File: config.mk
export PLATFORM = ihp-sg13g2
export DESIGN_NAME = cabac_seq_ctrl
export DESIGN_NICKNAME = d
export VERILOG_FILES = /design/src/rtl/cabac_seq_ctrl.sv
export SDC_FILE = /design/constraint.sdc
export NUM_CORES = 1
export LEC_CHECK = 0
export ABC_CLOCK_PERIOD_IN_PS = 2000
export BUFFER_PORTS_ARGS = -buffer_cell sg13g2_buf_2
export CAP_MARGIN = 10
export CORE_ASPECT_RATIO = 0.7
export CORE_UTILIZATION = 58
export CTS_CLUSTER_SIZE = 7
export DETAILED_ROUTE_END_ITERATION = 10
export PLACE_DENSITY = 0.92
export SLEW_MARGIN = 20
export SYNTH_ARGS = -nofsm -noshare
export SYNTH_HDL_FRONTEND = slang
export SYNTH_SLANG_ARGS = --single-unit
File: constraint.sdc
create_clock -name clk -period 2 [get_ports clk]
set_input_delay 0.2 -clock clk [delete_from_list [all_inputs] [get_ports clk]]
set_output_delay 0.2 -clock clk [all_outputs]
set_load 0.05 [all_outputs]
File: src/rtl/cabac_seq_ctrl.sv
// cabac_seq_ctrl: sequences one CABAC slice decode. It writes the VPS/SPS0/SPS1/PPS0/SH0
// words over a single-outstanding register bus and then writes START. While the slice runs
// it counts CTU completions, watches for a CTU timeout, and reports done or error.
// Optional build macro CABAC_SEQ_READBACK_EN: read back the five words after writing them
// and abort with err_code 3 on the first mismatch.
module cabac_seq_ctrl #(
   parameter logic [11:0] ADDR_VPS    = 12'h000,
   parameter logic [11:0] ADDR_SPS0   = 12'h004,
   parameter logic [11:0] ADDR_SPS1   = 12'h008,
   parameter logic [11:0] ADDR_PPS0   = 12'h00C,
   parameter logic [11:0] ADDR_SH0    = 12'h010,
   parameter logic [11:0] ADDR_START  = 12'h020,
   parameter int unsigned TIMEOUT_CYC = 1000000
) (
   input  logic        clk,
   input  logic        rst_n,
   input  logic        cmd_start,
   input  logic [31:0] cfg_vps,
   input  logic [31:0] cfg_sps0,
   input  logic [31:0] cfg_sps1,
   input  logic [31:0] cfg_pps0,
   input  logic [31:0] cfg_sh0,
   output logic        req_vld,
   output logic        req_wr,
   output logic [11:0] req_addr,
   output logic [31:0] req_wdata,
   input  logic        resp_vld,
   input  logic [31:0] resp_rdata,
   input  logic        ctu_done_intr,
   input  logic        done_intr,
   input  logic        error_intr,
   output logic        busy,
   output logic        done_o,
   output logic        err_o,
   output logic [1:0]  err_code,
   output logic [15:0] ctu_cnt
);

   localparam int TMO_W = $clog2(TIMEOUT_CYC + 1);
   localparam logic [TMO_W-1:0] TMO_LAST = TMO_W'(TIMEOUT_CYC - 1);

   typedef enum logic [2:0] {
      S_IDLE     = 3'd0,
      S_CFG_WR   = 3'd1,
`ifdef CABAC_SEQ_READBACK_EN
      S_CFG_RD   = 3'd2,
`endif
      S_START_WR = 3'd3,
      S_RUN      = 3'd4,
      S_FIN      = 3'd5
   } state_t;

   state_t            state_q, state_d;
   logic [2:0]        idx_q, idx_d;        // which config word is being accessed (0..4)
   logic              pend_q, pend_d;      // a request is outstanding, waiting for resp_vld
   logic [15:0]       ctu_cnt_q, ctu_cnt_d;
   logic [1:0]        err_code_q, err_code_d;
   logic [TMO_W-1:0]  tmo_q, tmo_d;
   logic [31:0]       cfg_q [5];

   logic              accept;
   logic              resp_ok;
   logic              last_idx;
   logic              tmo_hit;
   logic [31:0]       cur_word;
   logic [11:0]       cur_addr;

   assign accept   = (state_q == S_IDLE) && cmd_start;
   // A response only counts while a request is outstanding; stray ones are dropped.
   assign resp_ok  = pend_q && resp_vld;
   assign last_idx = (idx_q == 3'd4);
   // A CTU completion in the same cycle rescues the slice from the timeout.
   assign tmo_hit  = (state_q == S_RUN) && !ctu_done_intr && (tmo_q == TMO_LAST);

`ifdef CABAC_SEQ_READBACK_EN
   logic rb_bad;
   assign rb_bad = resp_ok && (resp_rdata != cur_word);
`else
   logic unused_rdata;
   assign unused_rdata = ^resp_rdata;
`endif

   // Select the latched word and its register address for the current index.
   always_comb begin
      cur_word = cfg_q[4];
      cur_addr = ADDR_SH0;
      case (idx_q)
         3'd0: begin cur_word = cfg_q[0]; cur_addr = ADDR_VPS;  end
         3'd1: begin cur_word = cfg_q[1]; cur_addr = ADDR_SPS0; end
         3'd2: begin cur_word = cfg_q[2]; cur_addr = ADDR_SPS1; end
         3'd3: begin cur_word = cfg_q[3]; cur_addr = ADDR_PPS0; end
         default: ;
      endcase
   end

   // State register.
   always_ff @(posedge clk or posedge rst_n) begin
      if (rst_n) state_q <= S_IDLE;
      else       state_q <= state_d;
   end

   // Next-state logic.
   always_comb begin
      state_d = state_q;
      case (state_q)
         S_IDLE:     if (accept) state_d = S_CFG_WR;
         S_CFG_WR:   if (resp_ok && last_idx) begin
`ifdef CABAC_SEQ_READBACK_EN
                        state_d = S_CFG_RD;
`else
                        state_d = S_START_WR;
`endif
                     end
`ifdef CABAC_SEQ_READBACK_EN
         S_CFG_RD:   if (rb_bad)                   state_d = S_FIN;
                     else if (resp_ok && last_idx) state_d = S_START_WR;
`endif
         S_START_WR: if (resp_ok) state_d = S_RUN;
         S_RUN:      if (error_intr || tmo_hit || done_intr) state_d = S_FIN;
         S_FIN:      state_d = S_IDLE;
         default:    state_d = S_IDLE;
      endcase
   end

   // Output decode: a request is presented for one cycle whenever nothing is outstanding.
   always_comb begin
      req_vld   = 1'b0;
      req_wr    = 1'b0;
      req_addr  = cur_addr;
      req_wdata = 32'h0;
      done_o    = 1'b0;
      err_o     = 1'b0;
      busy      = (state_q != S_IDLE);
      case (state_q)
         S_CFG_WR: begin
            req_vld   = !pend_q;
            req_wr    = !pend_q;
            req_wdata = cur_word;
         end
`ifdef CABAC_SEQ_READBACK_EN
         S_CFG_RD: req_vld = !pend_q;
`endif
         S_START_WR: begin
            req_vld   = !pend_q;
            req_wr    = !pend_q;
            req_addr  = ADDR_START;
            req_wdata = 32'h1;
         end
         S_FIN: begin
            done_o = (err_code_q == 2'd0);
            err_o  = (err_code_q != 2'd0);
         end
         default: ;
      endcase
   end

   // Datapath next values: bus handshake tracking, CTU counting, timeout and error code.
   always_comb begin
      idx_d      = idx_q;
      pend_d     = pend_q;
      ctu_cnt_d  = ctu_cnt_q;
      err_code_d = err_code_q;
      tmo_d      = tmo_q;
      if (req_vld) pend_d = 1'b1;
      if (resp_ok) pend_d = 1'b0;
      case (state_q)
         S_IDLE: if (cmd_start) begin
            idx_d      = 3'd0;
            pend_d     = 1'b0;
            ctu_cnt_d  = 16'h0;
            err_code_d = 2'd0;
            tmo_d      = '0;
         end
         S_CFG_WR: if (resp_ok) idx_d = last_idx ? 3'd0 : idx_q + 3'd1;
`ifdef CABAC_SEQ_READBACK_EN
         S_CFG_RD: if (resp_ok) begin
            idx_d = last_idx ? 3'd0 : idx_q + 3'd1;
            if (rb_bad) err_code_d = 2'd3;
         end
`endif
         S_START_WR: if (resp_ok) tmo_d = '0;
         S_RUN: begin
            if (ctu_done_intr) begin
               ctu_cnt_d = (ctu_cnt_q == 16'hFFFF) ? ctu_cnt_q : ctu_cnt_q + 16'd1;
               tmo_d     = '0;
            end else begin
               tmo_d     = tmo_q + TMO_W'(1);
            end
            if (error_intr)   err_code_d = 2'd1;
            else if (tmo_hit) err_code_d = 2'd2;
         end
         default: ;
      endcase
   end

   // Datapath registers.
   always_ff @(posedge clk or posedge rst_n) begin
      if (rst_n) begin
         idx_q      <= 3'd0;
         pend_q     <= 1'b0;
         ctu_cnt_q  <= 16'h0;
         err_code_q <= 2'd0;
         tmo_q      <= '0;
      end else begin
         idx_q      <= idx_d;
         pend_q     <= pend_d;
         ctu_cnt_q  <= ctu_cnt_d;
         err_code_q <= err_code_d;
         tmo_q      <= tmo_d;
      end
   end

   // Capture the five configuration words on acceptance; held for the whole slice.
   always_ff @(posedge clk) begin
      if (accept) begin
         cfg_q[0] <= cfg_vps;
         cfg_q[1] <= cfg_sps0;
         cfg_q[2] <= cfg_sps1;
         cfg_q[3] <= cfg_pps0;
         cfg_q[4] <= cfg_sh0;
      end
   end

   assign err_code = err_code_q;
   assign ctu_cnt  = ctu_cnt_q;

endmodule

==> results.toml <==
[cts]
clk_latency_ns = 0.28
root_buffer = "buf_8"
cts_tree = "built"
path_clk_slew_ns = 0.02
clockBufferDepth = 3
cts.htree.levels = 3
cts_setup_buffers = 0
cts_made_buffers = 39
numClockSinks = 205

[layout]
layout-drive-gt1-share = 0.220
final_cell_mix = "buf_2, dfrbpq_1, mux2_1"
final_common_cell = "buf_2"
regArea_um2 = 10000
multi_input_area_um2 = 6970
antennaDiodeCount = 0
final_nets = 1490
area_growth_pct = 27.2
fill_cells = 1172
finalNonFillerCells = 1292

[grt]
grt_max_degree = 9
grt_pass1_wl_mm = 57.1
grt_pass1_vias = 7917
grt_use_total = 0.110
grt_remaining_overflow = 0
antenna_found_initial = 0

[critical_path]
crit_top_cell = "buf_2"
cp_max_fo = 8
crit_arrival_ns = 1.67
critical_path.max_stage_delay_ns = 0.25
path_cells = "buf_1 -> buf_2 -> mux2_1 -> a22oi_1 -> o21ai_1 -> nor2b_1 -> buf_2"
cp_slowest_cell = "buf_1"
crit_type = "flop to primary output"
worstSetupStartpoint = "idx_q[0]$_DFFE_PP0P_"
required_ns = 1.80
end_kind = "primary output"
reg2reg_from = "state_q[0]$_DFFE_PP0P_"
start_kind = "flop"

[detailed_routing]
drtIter0Drc = 508
firstDrtPassIters = 4
postRouteAntennaNets = 0
num_vias = 7503
wl_per_cell_um = 29.3
wl_metal4_mm = 1.28
viasPerCell = 5.81
wl_metal3_mm = 15.7
drc = 0
totalWireLength_mm = 37.9
top_layer = "Metal4"
wl_metal2_mm = 21.0

[sta]
hold_viol_final = 0
finalCritPeriodShare = 0.933
fin_worst_skew_ns = 0.00649
relSlewSlack = 0.867
drv_fanout = 0
setup_viol = 0
rsz0062_at_grt = "no"
layout_min_cycle_time_ns = 1.87
tightest_slew_ns = 0.335
fin_setup_tns_ns = 0
finalMaxSlewViolations = 0
clock.fmax_mhz = 536

[run_status]
status = "finished, final reports clean"

[min_path]
min_path_type = "input pin to flop"
hold_start = "cfg_sps1[18]"

[place]
io_buffer_count = 225
dpl.hpwl_mm = 29.9
place_inst = 1250
gp_congestion = 0.554

[floorplan]
io_pins = 266
n_tap_cell = 0
die_area_um2 = 44700
start_util = 0.596
rows = 38
die_w_um = 245
die_h_um = 182
core_um2 = 30100

[logic_synthesis]
avgSynthCellArea_um2 = 21.2
yosys_register_bits = 205
synthXorXnorAreaFrac = 0.0138
synthDominantCellAreaShare = 0.560
ys_top_cells_by_area = "dfrbpq_1, mux2_1, a22oi_1"
yosys_warnings = 2
synth_comb_area_leader = "multiplexers"
yosysTopAreaCell = "dfrbpq_1"
synth_simple_gate_area_frac = 0.0902
ys_seq_area_frac = 0.560
synth_compound_area_frac = 0.0858
ys_types = 32
netlist_area_um2 = 17900
synth.area.mux_share = 0.198
synthCells = 845

[power]
power.leakage_nw = 641
peakVddDrop_mv = 7.23
power_density_nw_per_um2 = 781

[flow_run]
cap_violations = 0
## cells in the mapped netlist (all sizes together)
library cell / n
buf: 78
nor4: 18
mux2: 196
nand2b: 6
nor2b: 36
nand4: 5
a221oi: 2
nand3: 15
and3: 2
a21oi: 17
a21o: 6
or2: 2
and2: 14
tiehi: 1
a22oi: 66
o21ai: 62
dfrbpq: 205
and4: 4
xnor2: 17
nor3: 13
nor2: 37
nand3b: 2
tielo: 1
nand2: 26
inv: 14
## routing by layer
layer	up-vias	track usage
Metal1	3904	-
Metal2	3401	0.286
Metal3	198	0.164
Metal4	0	0.00384
Metal5	-	0
## registers in the layout, summed over array words and instances, names as in the netlist
name / flops
idx_q: 3
cfg_q: 160
err_code: 2
tmo_q: 20
ctu_cnt: 16
state_q: 3
pend_q: 1
## where the power goes
| group | total, mW | internal, mW | switching [mW] |
|---|---|---|---|
| sequential | 8.46 | 7.84 | 0.618 |
| clock | 3.97 | 2.72 | 1.25 |
| combinational | 5.39 | 2.42 | 2.97 |
| total | 17.8 | 13.0 | 4.84 |
## critical path, delay by kind of cell (launching register included)
kind	cells	cell delay, ns
compound gates	2	0.20
mux	1	0.14
flops	1	0.23
buf+inv	3	0.66
simple gates	1	0.16
## final cells by class
cell class                 count  area share
sequential                   205       0.440
timing repair buffer         317       0.123
clock buffer                  42      0.0749
multi-input combinational    546       0.305
inverter                      14     0.00334
tie                          168      0.0534
## worst paths after layout
check | slack [ns] | cells after the start | end
max | 0.13 | 7 | req_wdata[4]
min | 0.11 | 2 | cfg_q[0][82]$_DFFE_PP_
max reg2reg | 0.40 | 5 | cfg_q[0][8]$_DFFE_PP_
min reg2reg | 0.31 | 1 | ctu_cnt[7]$_DFFE_PP0P_
max in group asynchronous | 1.16 | 5 | ctu_cnt[1]$_DFFE_PP0P_
min in group asynchronous | 0.17 | 2 | err_code[0]$_DFFE_PP0P_
## per-stage QoR
step,utilization,hold slack [ns],worst slack [ns],power [mW],instance area [µm²]
floorplan,-,0.282,0.649,12.3,19100
global placement,0.701,0.303,0.439,13.6,21100
detailed placement,0.701,0.308,0.337,13.8,21100
CTS,0.757,0.0852,0.0183,17.8,22800
global route,0.758,0.0797,0.00490,18.5,22800
finish,0.758,0.107,0.134,17.8,22800
## kinds of logic after synthesis
group                     Yosys count
buffers and inverters              92
DFF                               205
muxes                             196
other                               2
and+or+nand+nor                   180
xor gates and xnor gates           17
AOI/OAI and AO/OA                 153
## what timing repair did
action	4_1_cts	5_1_grt
hold buffers	0	0
endpoints found under the setup margin	0	14
resized for setup	0	3
Note: power is estimated with default switching activity, not from simulation.
